File: src/rtl/etapa_ex_mem.sv
// EX/MEM pipeline register: resolves branches, selects the write-back register and
// presents registered MEM-stage controls with stall/flush and a saturating taken-branch count.
module etapa_ex_mem #(
  parameter int DATA_W = 32,
  parameter int REG_W  = 5,
  parameter int CNT_W  = 16
) (
  input  logic              clk,
  input  logic              rst,
  input  logic              stall,
  input  logic              flush,
  input  logic              valid_in,
  input  logic [9:0]        Controls1,
  input  logic [REG_W-1:0]  rt_in,
  input  logic [REG_W-1:0]  rd_in,
  input  logic [DATA_W-1:0] alu_res_in,
  input  logic              zero_in,
  input  logic [DATA_W-1:0] dato_escr_in,
  input  logic [DATA_W-1:0] pc_salto_in,
  input  logic [DATA_W-1:0] pc_jump_in,
  output logic              valid_out,
  output logic              MemaReg_o,
  output logic              EscrReg_o,
  output logic              LeerMem_o,
  output logic              EscrMem_o,
  output logic [DATA_W-1:0] alu_res_o,
  output logic [DATA_W-1:0] dato_escr_o,
  output logic [REG_W-1:0]  reg_dest_o,
  output logic              PCSrc_o,
  output logic [DATA_W-1:0] pc_destino_o,
  output logic [CNT_W-1:0]  cnt_saltos_o
);

  localparam logic [CNT_W-1:0] CNT_MAX = {CNT_W{1'b1}};
  localparam logic [CNT_W-1:0] CNT_ONE = {{(CNT_W-1){1'b0}}, 1'b1};

  logic              valid_d,    valid_q;
  logic              memareg_d,  memareg_q;
  logic              escrreg_d,  escrreg_q;
  logic              leermem_d,  leermem_q;
  logic              escrmem_d,  escrmem_q;
  logic [DATA_W-1:0] alu_res_d,  alu_res_q;
  logic [DATA_W-1:0] dato_d,     dato_q;
  logic [REG_W-1:0]  reg_dest_d, reg_dest_q;
  logic              pcsrc_d,    pcsrc_q;
  logic [DATA_W-1:0] pc_dest_d,  pc_dest_q;
  logic [CNT_W-1:0]  cnt_d,      cnt_q;
  logic              taken_s;

  // FuenteALU and ALUOp are consumed upstream in EX and intentionally dropped here
  logic unused_ctrl_s;
  assign unused_ctrl_s = ^{Controls1[7], Controls1[1:0]};

  // Next-state selection: flush > stall > capture
  always_comb begin
    taken_s    = valid_in & (Controls1[9] | (Controls1[2] & zero_in));
    valid_d    = valid_q;
    memareg_d  = memareg_q;
    escrreg_d  = escrreg_q;
    leermem_d  = leermem_q;
    escrmem_d  = escrmem_q;
    alu_res_d  = alu_res_q;
    dato_d     = dato_q;
    reg_dest_d = reg_dest_q;
    pcsrc_d    = pcsrc_q;
    pc_dest_d  = pc_dest_q;
    cnt_d      = cnt_q;
    if (flush) begin
      valid_d    = 1'b0;
      memareg_d  = 1'b0;
      escrreg_d  = 1'b0;
      leermem_d  = 1'b0;
      escrmem_d  = 1'b0;
      alu_res_d  = {DATA_W{1'b0}};
      dato_d     = {DATA_W{1'b0}};
      reg_dest_d = {REG_W{1'b0}};
      pcsrc_d    = 1'b0;
      pc_dest_d  = {DATA_W{1'b0}};
    end else if (stall) begin
      // holding the pulse would re-redirect the PC on every stalled cycle
      pcsrc_d = 1'b0;
    end else begin
      valid_d    = valid_in;
      memareg_d  = Controls1[6] & valid_in;
      escrreg_d  = Controls1[5] & valid_in;
      leermem_d  = Controls1[4] & valid_in;
      escrmem_d  = Controls1[3] & valid_in;
      alu_res_d  = alu_res_in;
      dato_d     = dato_escr_in;
      reg_dest_d = Controls1[8] ? rd_in : rt_in;
      pcsrc_d    = taken_s;
      pc_dest_d  = Controls1[9] ? pc_jump_in : pc_salto_in;
      if (taken_s && (cnt_q != CNT_MAX)) begin
        cnt_d = cnt_q + CNT_ONE;
      end else begin
        cnt_d = cnt_q;
      end
    end
  end

  // Stage registers with synchronous reset
  always_ff @(posedge clk) begin
    if (rst) begin
      valid_q    <= 1'b0;
      memareg_q  <= 1'b0;
      escrreg_q  <= 1'b0;
      leermem_q  <= 1'b0;
      escrmem_q  <= 1'b0;
      alu_res_q  <= {DATA_W{1'b0}};
      dato_q     <= {DATA_W{1'b0}};
      reg_dest_q <= {REG_W{1'b0}};
      pcsrc_q    <= 1'b0;
      pc_dest_q  <= {DATA_W{1'b0}};
      cnt_q      <= {CNT_W{1'b0}};
    end else begin
      valid_q    <= valid_d;
      memareg_q  <= memareg_d;
      escrreg_q  <= escrreg_d;
      leermem_q  <= leermem_d;
      escrmem_q  <= escrmem_d;
      alu_res_q  <= alu_res_d;
      dato_q     <= dato_d;
      reg_dest_q <= reg_dest_d;
      pcsrc_q    <= pcsrc_d;
      pc_dest_q  <= pc_dest_d;
      cnt_q      <= cnt_d;
    end
  end

  assign valid_out    = valid_q;
  assign MemaReg_o    = memareg_q;
  assign EscrReg_o    = escrreg_q;
  assign LeerMem_o    = leermem_q;
  assign EscrMem_o    = escrmem_q;
  assign alu_res_o    = alu_res_q;
  assign dato_escr_o  = dato_q;
  assign reg_dest_o   = reg_dest_q;
  assign PCSrc_o      = pcsrc_q;
  assign pc_destino_o = pc_dest_q;
  assign cnt_saltos_o = cnt_q;

endmodule

File: config.mk
export PLATFORM = asap7
export DESIGN_NAME = etapa_ex_mem
export DESIGN_NICKNAME = d
export VERILOG_FILES = /design/src/rtl/etapa_ex_mem.sv
export SDC_FILE = /design/constraint.sdc
export NUM_CORES = 1
export LEC_CHECK = 0
export BUFFER_PORTS_ARGS = -buffer_cell BUFx2_ASAP7_75t_R
export CAP_MARGIN = 20
export CORE_AREA = 1 1 13.4 13.6
export CORNER = TC
export CTS_CLUSTER_SIZE = 40
export DETAILED_ROUTE_END_ITERATION = 8
export DIE_AREA = 0 0 14.4 14.6
export PLACE_DENSITY = 0.86
export REMOVE_ABC_BUFFERS = 1
export SYNTH_ARGS = -nofsm -noshare
export SYNTH_HDL_FRONTEND = slang
export SYNTH_SLANG_ARGS = --single-unit
File: constraint.sdc
# times in ps, capacitances in fF
create_clock -name clk -period 690 [get_ports clk]
set_input_delay 34.5 -clock clk [delete_from_list [all_inputs] [get_ports clk]]
set_output_delay 34.5 -clock clk [all_outputs]
set_load 2 [all_outputs]
# Yosys cells after proc, flatten, opt, wreduce, memory -nomap -nowiden
# Index checks and enable logic that the tools add are counted.
# totals
ff_bits	123
latchBits	0
ram_bits	0
rom_bits	0
output_inout_bits	123
elab_cells	28
n_memories	0
# classes
add_sub_neg	1
multipliers	0
n_div	0
magnitude_cmp	0
eq_ne	1
shift	0
mux	2
n_bitwise	9
n_reduce_logical	4
# ops
operator	n
32-bit 2-to-1 mux	1
16-bit by 1-bit adder with 16-bit output, second input constant	1
16-bit != test, second input constant	1
1-bit AND	6
5-bit 2-to-1 mux	1
3-bit AND reduction	1
3-bit OR reduction	1
1-bit inverter	2
2-bit OR reduction	1
1-bit logical AND	1
1-bit OR	1

# Logic depth before layout (Yosys ltp)
# Gate-level depths: netlist (run 1).
# depth
word_depth	5
depth_mapped	6
depth_no_buf	5

# Worst setup path before layout (run 1)
# Ideal clock, no wire load.
# synth_path
path_type	reg2reg
from	reg cnt_q[1], in the netlist cnt_saltos_o[1]
to	reg cnt_q[11], in the netlist cnt_saltos_o[11]
arrival_time_ps	251.9
required_time_ps	668.6
slack_ps	416.7
path_stages_with_launch	6
synth_period_minus_slack_ps	273.3
cell_sequence	DFFHQNx1 -> OR5x1 -> OR2x2 -> OR5x2 -> OR3x1 -> AOI221x1
# synth_via
elab_chain_cells	3
word_cells_on_any_way	4
classes_between	add/sub (1); eq/ne (1); reduce/logical (2)
# synth_rtl
item	line_no	text
start: declaration	47	logic [CNT_W-1:0] cnt_d, cnt_q;
start signal: assignment	114	cnt_q <= {CNT_W{1'b0}};
start signal: assignment	126	cnt_q <= cnt_d;
branches (longest 3 deep; another with 16-bit by 1-bit adder with 16-bit output)	--	
# Parallel ways; which one is timed is not known.
# A chain may end at the register's enable or synchronous reset.

# Final worst setup path (run 1)
# Ends and elaborated chain as after synthesis.

==> flow_summary.json, run 1 <==
{
  "outcome": "completed",
  "viasPerCell": 6.318,
  "final.period_utilization_pct": 41.59,
  "ir_drop_v": 0.001942,
  "fin_ws_ps": 403.0,
  "wirelength_microns": 1894,
  "required_ps": 755,
  "place_congestion": 0.5701,
  "end_kind": "flop",
  "p_clk_share_pct": 45.6,
  "post-place-ws_ps": 363.1,
  "design_area_sq_um": 107.0,
  "start_util_pct": 51.42,
  "worstSetupPathType": "reg -> reg",
  "numCtsBuffers": 17,
  "fin_nets": 1076,
  "cell_internal_pwr_w": 0.0004258,
  "dpl-instance-area_sq_um": 98.76,
  "yosysWarnings": 1,
  "die_h_microns": 14.60,
  "synth.avg_cell_area_sq_um": 0.1242,
  "hpwl_microns": 1345,
  "hold_violations": 0,
  "p_leak_nw": 102.0,
  "insertion_delay_ps": 82,
  "drc": 0,
  "dieWidth_microns": 14.40,
  "cts_setup_buffers": 0,
  "wl_per_cell_microns": 1.844,
  "layout_commonest_cell": "BUFx2",
  "grt.total_usage_pct": 10.84,
  "p_switching_w": 0.0001236,
  "core_sq_um": 153.6,
  "rsz0062_at_grt": "false",
  "start_kind": "flop",
  "setup_viol": 0,
  "numPortBuffers": 273,
  "ios": 277,
  "hp-class": "in -> reg",
  "final_cell_mix": "BUFx2 (308), INVx1 (127), DFFHQNx1 (123)",
  "grt_max_degree": 112,
  "grt_pass1_wl_microns": 2945,
  "p_sw_share_pct": 22.49,
  "cts_tree": "built",
  "ys_types": 26,
  "power_density_mw_per_mm2": 5133,
  "fmax_mhz": 3485,
  "power.share.combinational_pct": 13.5,
  "overflow": 0,
  "dp.cells": 961,
  "post-route-util_pct": 69.70,
  "num_vias": 6489,
  "drtIter0Drc": 228,
  "n_antenna_cell": 0,
  "worstPathMaxFanout": 5,
  "num_rows": 46,
  "syn_to_final_growth_pct": 35.54,
  "ctsHoldBuffers": 18,
  "clock_sinks": 123,
  "yosysSeqAreaShare_pct": 45.41,
  "firstDrtPassIters": 4,
  "clock-root-buffer": "BUFx4",
  "ys_ff_latch": 123,
  "grt_pass1_vias": 6142,
  "max_slew_margin_pct": 12.27,
  "clk_pin_slew_worst_paths_ps": 16,
  "cp.arrival_ps": 352,
  "maxCapViolCount": 0,
  "min_period_ps": 287.0,
  "synth_area_sq_um": 78.98,
  "skew_ps": 5.728,
  "dieArea_sq_um": 210.2,
  "worstMarginPinSlew_ps": 280.7,
  "drv_slew": 0,
  "syn_inst": 636,
  "drive_gt1_share_pct": 61.18,
  "ant_nets": 0,
  "cts_buffer_depth": 2,
  "cts_max_level": 4,
  "p_seq_share_pct": 40.9,
  "setup_tns_ps": 0,
  "fin_cells": 1027,
  "cts-resized-gates": 0
}
-- flip-flops by register name, indices dropped and copies added, names as in the netlist, 5 cells and up --
name	flops
pc_destino_o	32
reg_dest_o	5
alu_res_o	32
dato_escr_o	32
cnt_saltos_o	16
-- routing by layer --
layer | global-route usage [%] | part of all wire, % | wire length (microns)
M2 | 23.99 | 37 | 699
M3 | 19.00 | 42 | 801
M4 | 6.132 | 16 | 294
M5 | 4.447 | 5.2 | 98
M6 | 0 | 0 | 0
M7 | 0 | 0 | 0
-- path summary, 6_finish.rpt --
kind / start / end / slack (ps) / cells after the start
min reg2reg: cnt_saltos_o[15] / cnt_saltos_o[15] / 58 / 1
max reg2reg: cnt_saltos_o[1] / cnt_saltos_o[11] / 403 / 5
min: pc_salto_in[9] / pc_destino_o[9] / 3 / 3
max: cnt_saltos_o[1] / cnt_saltos_o[11] / 403 / 5
-- cells by family after synthesis --
group,after synthesis,synth area share (%)
simple gates,181,20.69
flops,123,45.41
xor+xnor,4,0.8307
compound gates,158,22.10
buf+inv,170,10.97
-- layout make-up --
cell class	count	area [sq um]
fillers	783	46.54
flip-flops and latches	123	35.87
multi-input cells	343	34.45
repair buffers	309	22.63
inverters	128	5.613
clock buffers	27	5.351
well taps	92	2.683
clock inverters	5	0.4520
-- power groups by stage --
stage / sequential [W] / clock (W) / combinational (W)
2_1_floorplan: 0.000230 / 0 / 0.0000390
3_3_place_gp: 0.000231 / 0 / 0.0000697
3_5_place_dp: 0.000231 / 0 / 0.0000702
4_1_cts: 0.000225 / 0.000253 / 0.0000723
5_1_grt: 0.000225 / 0.000260 / 0.0000778
6_report: 0.000225 / 0.000251 / 0.0000742
-- cells in the mapped netlist (all sizes together) --
cell type / n / area share (%)
INV: 128 / 7.1
DFFHQN: 123 / 45
OA211: 105 / 16
OR2: 70 / 7.8
AND2: 48 / 5.3
BUF: 42 / 3.9
AO21: 40 / 4.4
NAND2: 37 / 4.1
AND3: 6 / 0.66
OR4: 6 / 0.81
OAI21: 5 / 0.74
AO22: 4 / 0.66
NOR2: 4 / 0.44
OR3: 4 / 0.44
XNOR2: 4 / 0.83
NOR3: 3 / 0.61
OR5: 2 / 0.31
AOI211: 1 / 0.22
AOI21: 1 / 0.15
AOI221: 1 / 0.26
NAND3: 1 / 0.20
OA21: 1 / 0.13
-- worst max-delay path, stage by stage, from the launching register on --
cell      delay, ps
DFFHQNx1         66
OR5x1            55
OR2x2            33
OR5x2            59
OR3x1            37
AOI221x1         17
-- metrics by stage --
step / power, W / hold slack [ps]
4_1_cts: 0.0005503 / 0.05806
5_1_grt: 0.0005621 / 0.06930
3_3_place_gp: 0.0003004 / 56.73
2_1_floorplan: 0.0002694 / 29.21
6_report: 0.0005494 / 3.448
3_5_place_dp: 0.0003010 / 57.67
No activity file was read; power rests on OpenSTA's default activity.
==> run 2, diff against run 1 <==
--- a/config.mk
+++ b/config.mk
@@ -7,12 +7,12 @@
 export LEC_CHECK = 0
 export BUFFER_PORTS_ARGS = -buffer_cell BUFx2_ASAP7_75t_R
 export CAP_MARGIN = 20
-export CORE_AREA = 1 1 13.4 13.6
+export CORE_AREA = 1 1 14.5 14.7
 export CORNER = TC
 export CTS_CLUSTER_SIZE = 40
 export DETAILED_ROUTE_END_ITERATION = 8
-export DIE_AREA = 0 0 14.4 14.6
-export PLACE_DENSITY = 0.86
+export DIE_AREA = 0 0 15.5 15.7
+export PLACE_DENSITY = 0.77
 export REMOVE_ABC_BUFFERS = 1
 export SYNTH_ARGS = -nofsm -noshare
 export SYNTH_HDL_FRONTEND = slang
==> constraint.sdc (replaced) <==
# times in ps, capacitances in fF
create_clock -name clk -period 250 [get_ports clk]
set_input_delay 12.5 -clock clk [delete_from_list [all_inputs] [get_ports clk]]
set_output_delay 12.5 -clock clk [all_outputs]
set_load 2 [all_outputs]
==> run 2 against run 1 <==
Effect of this change:
- the flow now finishes with violations (negative setup slack)
- die area rose by 16%
- non-clock buffer count rose by 262
- core utilization rose by 1.1 points
- wire length rose by 27%
- sequential cell count did not move
- critical path depth did not move
- critical endpoint is now cnt_saltos_o[2]
- via count rose by 23%
==> flow_summary.json, run 2 (synthesized netlist as in run 1, its figures left out) <==
{
  "final_cell_mix": "BUFx2 (533), INVx1 (127), DFFHQNx1 (123)",
  "insertion_delay_ps": 82,
  "die_h_microns": 15.70,
  "reg2reg_from": "cnt_saltos_o[0]",
  "num_vias": 7971,
  "grt_use_m4_pct": 6.125,
  "final.period_utilization_pct": 105.8,
  "rrSetupSlack_ps": -15,
  "syn_to_final_growth_pct": 62.71,
  "wl_per_cell_microns": 1.858,
  "place_congestion": 0.5548,
  "hold_violations": 0,
  "rr_worst_depth": 5,
  "start_kind": "flop",
  "ant_nets": 0,
  "cts_tree": "built",
  "post-route-util_pct": 70.80,
  "viasPerCell": 6.146,
  "core_sq_um": 181.5,
  "ir_drop_v": 0.004825,
  "post-place-ws_ps": -16.33,
  "grt_max_degree": 71,
  "power_density_mw_per_mm2": 13410,
  "maxCapViolCount": 0,
  "layout_commonest_cell": "BUFx2",
  "p_seq_share_pct": 35.9,
  "worstMarginPinSlew_ps": 126.7,
  "worstSetupPathType": "reg -> reg",
  "max_slew_margin_pct": 60.40,
  "cell_internal_pwr_w": 0.001341,
  "cp.arrival_ps": 343,
  "required_ps": 328,
  "firstDrtPassIters": 5,
  "p_switching_w": 0.0003827,
  "power_w": 0.001724,
  "rsz0062_at_grt": "true",
  "p_clk_share_pct": 47.9,
  "outcome": "complete, but fails checks",
  "reg2reg_to": "cnt_saltos_o[2]",
  "setup_viol": 12,
  "drv_slew": 0,
  "clock_sinks": 123,
  "hold_end": "pc_destino_o[3]",
  "fin_nets": 1338,
  "end_kind": "flop",
  "p_leak_nw": 126.4,
  "clk_pin_slew_worst_paths_ps": 16,
  "grt_most_used_layer": "M2",
  "ios": 277,
  "num_rows": 50,
  "setup_tns_ps": -103.2,
  "use_m3_pct": 22.41,
  "grt_pass1_wl_microns": 3613,
  "power.share.combinational_pct": 16.2,
  "cts_buffer_depth": 2,
  "n_antenna_cell": 0,
  "p_sw_share_pct": 22.20,
  "use_m2_pct": 23.78,
  "min_period_ps": 264.6,
  "hpwl_microns": 1460,
  "clock-root-buffer": "BUFx4",
  "hp-start": "pc_jump_in[3]",
  "grt_pass1_vias": 7379,
  "numPortBuffers": 273,
  "wirelength_microns": 2410,
  "violations": "negative setup slack",
  "worstPathMaxFanout": 4,
  "fmax_mhz": 3779,
  "dieArea_sq_um": 243.4,
  "start_util_pct": 43.51,
  "hp-class": "in -> reg",
  "cts_max_level": 4,
  "drc": 0,
  "fin_ws_ps": -14.61,
  "dieWidth_microns": 15.50,
  "skew_ps": 4.390,
  "drive_gt1_share_pct": 69.67,
  "drtIter0Drc": 249,
  "overflow": 0,
  "worstHoldPathCells": 5,
  "grt.total_usage_pct": 11.55,
  "numCtsBuffers": 17
}
-- run 2: cell types whose count changed in the layout (fill, tap and decap cells not counted) --
cell	delta
BUFx2	+225
BUFx3	+32
BUFx24	+3
BUFx6f	+3
BUFx4f	-2
BUFx10	+1
CKINVDCx5p33	+1
INVx3	-1
OR2x4	-1
OR2x6	+1
-- run 2: through the flow --
step,hold slack (ps),cell area (sq um),cells
CTS,-18.92,124.6,1243
global route,7.541,128.5,1297
floorplan,7.209,75.92,594
global placement,37.29,101.9,1000
detailed placement,37.62,101.9,1000
finish,11.94,128.5,1297
-- run 2: worst max-delay path by stage --
stage / endpoint / depth (start not counted) / slack [ps] / start
after floorplan: cnt_saltos_o[11] / 5 / -23 / cnt_saltos_o[1]
after global placement: cnt_saltos_o[11] / 5 / -15 / cnt_saltos_o[4]
after detailed placement: cnt_saltos_o[11] / 5 / -16 / cnt_saltos_o[4]
after CTS: cnt_saltos_o[2] / 5 / -13 / cnt_saltos_o[0]
after global routing: cnt_saltos_o[11] / 5 / -20 / cnt_saltos_o[0]
final: cnt_saltos_o[2] / 5 / -15 / cnt_saltos_o[0]
-- run 2: timing repair --
action,in CTS,in global routing
pin swaps,10,2
endpoints found under the setup margin,12,13
resized for setup,1,0
endpoints found under the hold margin,116,27
hold buffers,208,53
setup buffers,3,1
-- run 2: final cells by class --
cell class	count	area (sq um)
clock buffers	27	6.488
clock inverters	5	0.6998
fillers	761	53.01
inverters	128	5.613
multi-input cells	343	34.51
flip-flops and latches	123	35.87
well taps	100	2.916
repair buffers	571	42.41
-- run 2: worst max-delay path: stages, from the launching register on --
cell and delay (ps):
DFFHQNx1 54, OR5x1 56, OR4x2 55, OA211x2 38, OR2x2 24, OA211x2 34
-- run 2: per-layer routing --
layer  vias to the layer above  routed length, microns
M7                           -                       0
M6                           0                       0
M5                           0                     124
M4                         144                     342
M3                         685                    1139
M2                        3996                     803
M1                        3146                       -
-- run 2: power groups by stage --
stage / registers (W) / logic (W) / clock network, W
2_1_floorplan: 0.000636 / 0.000107 / 0
3_3_place_gp: 0.000636 / 0.000198 / 0
3_5_place_dp: 0.000637 / 0.000199 / 0
4_1_cts: 0.000619 / 0.000258 / 0.000831
5_1_grt: 0.000619 / 0.000290 / 0.000851
6_report: 0.000619 / 0.000278 / 0.000826
==> run 3, diff against run 2 <==
--- a/config.mk
+++ b/config.mk
@@ -7,12 +7,12 @@
 export LEC_CHECK = 0
 export BUFFER_PORTS_ARGS = -buffer_cell BUFx2_ASAP7_75t_R
 export CAP_MARGIN = 20
-export CORE_AREA = 1 1 14.5 14.7
+export CORE_AREA = 1 1 13.8 14
 export CORNER = TC
 export CTS_CLUSTER_SIZE = 40
 export DETAILED_ROUTE_END_ITERATION = 8
-export DIE_AREA = 0 0 15.5 15.7
-export PLACE_DENSITY = 0.77
+export DIE_AREA = 0 0 14.8 15
+export PLACE_DENSITY = 0.81
 export REMOVE_ABC_BUFFERS = 1
 export SYNTH_ARGS = -nofsm -noshare
 export SYNTH_HDL_FRONTEND = slang
==> constraint.sdc (replaced) <==
# times in ps, capacitances in fF
create_clock -name clk -period 255 [get_ports clk]
set_input_delay 12.75 -clock clk [delete_from_list [all_inputs] [get_ports clk]]
set_output_delay 12.75 -clock clk [all_outputs]
set_load 2 [all_outputs]
==> run 3 against run 2 <==
Effect of this change:
- the run still ends with negative setup slack unresolved
- setup slack got worse by 1.2 ps
- count of clock-buffer cells in the layout fell by 2
- critical path depth did not move
==> flow_summary.json, run 3 (synthesized netlist as in run 1, its figures left out) <==
{
  "ios": 277,
  "cts_buffer_depth": 2,
  "drive_gt1_share_pct": 69.75,
  "reg2reg_from": "cnt_saltos_o[4]",
  "firstDrtPassIters": 4,
  "path_buf_inv": 0,
  "clock_sinks": 123,
  "rsz0062_at_grt": "true",
  "num_vias": 8185,
  "grt.total_usage_pct": 12.48,
  "wirelength_microns": 2575,
  "fmax_mhz": 3692,
  "fin_nets": 1341,
  "cp.arrival_ps": 338,
  "worst-path-stages": 5,
  "numCtsBuffers": 17,
  "layout_commonest_cell": "BUFx2",
  "end_kind": "flop",
  "reg2reg_to": "cnt_saltos_o[11]",
  "grt_pass1_vias": 7393,
  "worstHoldPathCells": 5,
  "grt_max_degree": 85,
  "wl_per_cell_microns": 1.990,
  "start_kind": "flop",
  "hpwl_microns": 1460,
  "outcome": "complete, but fails checks",
  "hp-class": "in -> reg",
  "clk_pin_slew_worst_paths_ps": 16,
  "hp-start": "rd_in[0]",
  "worstSetupPathType": "reg -> reg",
  "skew_ps": 5.254,
  "cts_tree": "built",
  "grt_pass1_wl_microns": 3504,
  "numPortBuffers": 273,
  "post-route-util_pct": 79.50,
  "drv_slew": 0,
  "core_sq_um": 161.7,
  "crit_path_top_delay_cell": "OR5x1",
  "overflow": 0,
  "dieArea_sq_um": 222.0,
  "fill_cells": 606,
  "min_period_ps": 270.8,
  "final_cell_mix": "BUFx2 (538), INVx1 (127), DFFHQNx1 (123)",
  "die_h_microns": 15,
  "power_w": 0.001660,
  "hold_end": "reg_dest_o[0]",
  "n_antenna_cell": 0,
  "worstPathMaxFanout": 4,
  "rr_worst_depth": 5,
  "clock-root-buffer": "BUFx4",
  "drtIter0Drc": 134,
  "ir_drop_v": 0.005314,
  "setup_viol": 10,
  "power_density_mw_per_mm2": 12910,
  "max_slew_margin_pct": 43.65,
  "viasPerCell": 6.325,
  "cts_max_level": 4,
  "dieWidth_microns": 14.80,
  "ant_nets": 0,
  "violations": "negative setup slack",
  "final.period_utilization_pct": 106.2,
  "required_ps": 322,
  "start_util_pct": 48.84,
  "syn_to_final_growth_pct": 62.78,
  "p_leak_nw": 127.0,
  "worstPathCellList": "OR5x1, OR2x2, OR5x2, OR3x1, AOI221x1",
  "worstMarginPinSlew_ps": 180.3,
  "drc": 0,
  "fin_ws_ps": -15.84,
  "hold_violations": 0,
  "place_congestion": 0.5775,
  "maxCapViolCount": 0,
  "rrSetupSlack_ps": -16,
  "insertion_delay_ps": 83,
  "num_rows": 47,
  "slowest_delay_ps": 59,
  "cp_top_family": "simple AND/OR/NAND/NOR gates"
}
[run 3: area by class of cell]
cell class / count / area, sq um / area share, %
clock inverter: 7 / 0.8311 / 0.6464
multi-input combinational: 343 / 34.51 / 26.84
clock buffer: 25 / 6.036 / 4.695
timing repair buffer: 574 / 42.97 / 33.42
tap: 94 / 2.741 / 2.132
sequential: 123 / 35.87 / 27.90
inverter: 128 / 5.613 / 4.366
[run 3: power by group]
part	leakage, nW	switching [W]	internal (W)	total [W]
logic	89.6	0.000112	0.000166	0.000278
registers	27.4	0.00000962	0.000598	0.000608
clock network	10.0	0.000255	0.000519	0.000774
[run 3: worst max-delay path by stage]
stage | startpoint | slack, ps | end
after floorplan | cnt_saltos_o[1] | -18 | cnt_saltos_o[11]
after global placement | cnt_saltos_o[4] | -13 | cnt_saltos_o[11]
after detailed placement | cnt_saltos_o[3] | -15 | cnt_saltos_o[11]
after CTS | cnt_saltos_o[4] | -10 | cnt_saltos_o[11]
after global routing | cnt_saltos_o[4] | -22 | cnt_saltos_o[11]
final | cnt_saltos_o[4] | -16 | cnt_saltos_o[11]
[run 3: what timing repair did]
action,4_1_cts,5_1_grt
setup buffers,5,2
hold buffers,207,58
pin swaps,8,4
setup endpoints to repair,8,11
endpoints found under the hold margin,116,27
resized for setup,0,1
[run 3: routing by layer]
layer  part of all wire (%)  track usage (%)  wire, microns  vias up
M1                        -                -              -     3151
M2                       29            24.38            744     4161
M3                       50            25.24           1297      723
M4                       16            6.765            406      150
M5                      5.0            4.700            128        0
M6                        0                0              0        0
M7                        0                0              0        -
[run 3: stage by stage]
stage,setup WS (ps),hold slack (ps),TNS (ps),std cells,instance area [sq um]
3_3_place_gp,-13.23,38.36,-43.79,990,101.7
6_report,-15.84,11.65,-92.10,1294,128.6
3_5_place_dp,-15.30,38.35,-58.21,990,101.7
5_1_grt,-22.05,7.412,-144.9,1294,128.6
4_1_cts,-10.30,-18.70,-41.59,1234,124.1
2_1_floorplan,-18.35,7.459,-1394,594,75.92
[run 3: worst min-delay path, cell delays in order]
cell and delay, ps:
BUFx2 15, AND2x2 17, AO21x1 17, BUFx2 17, OA211x2 29
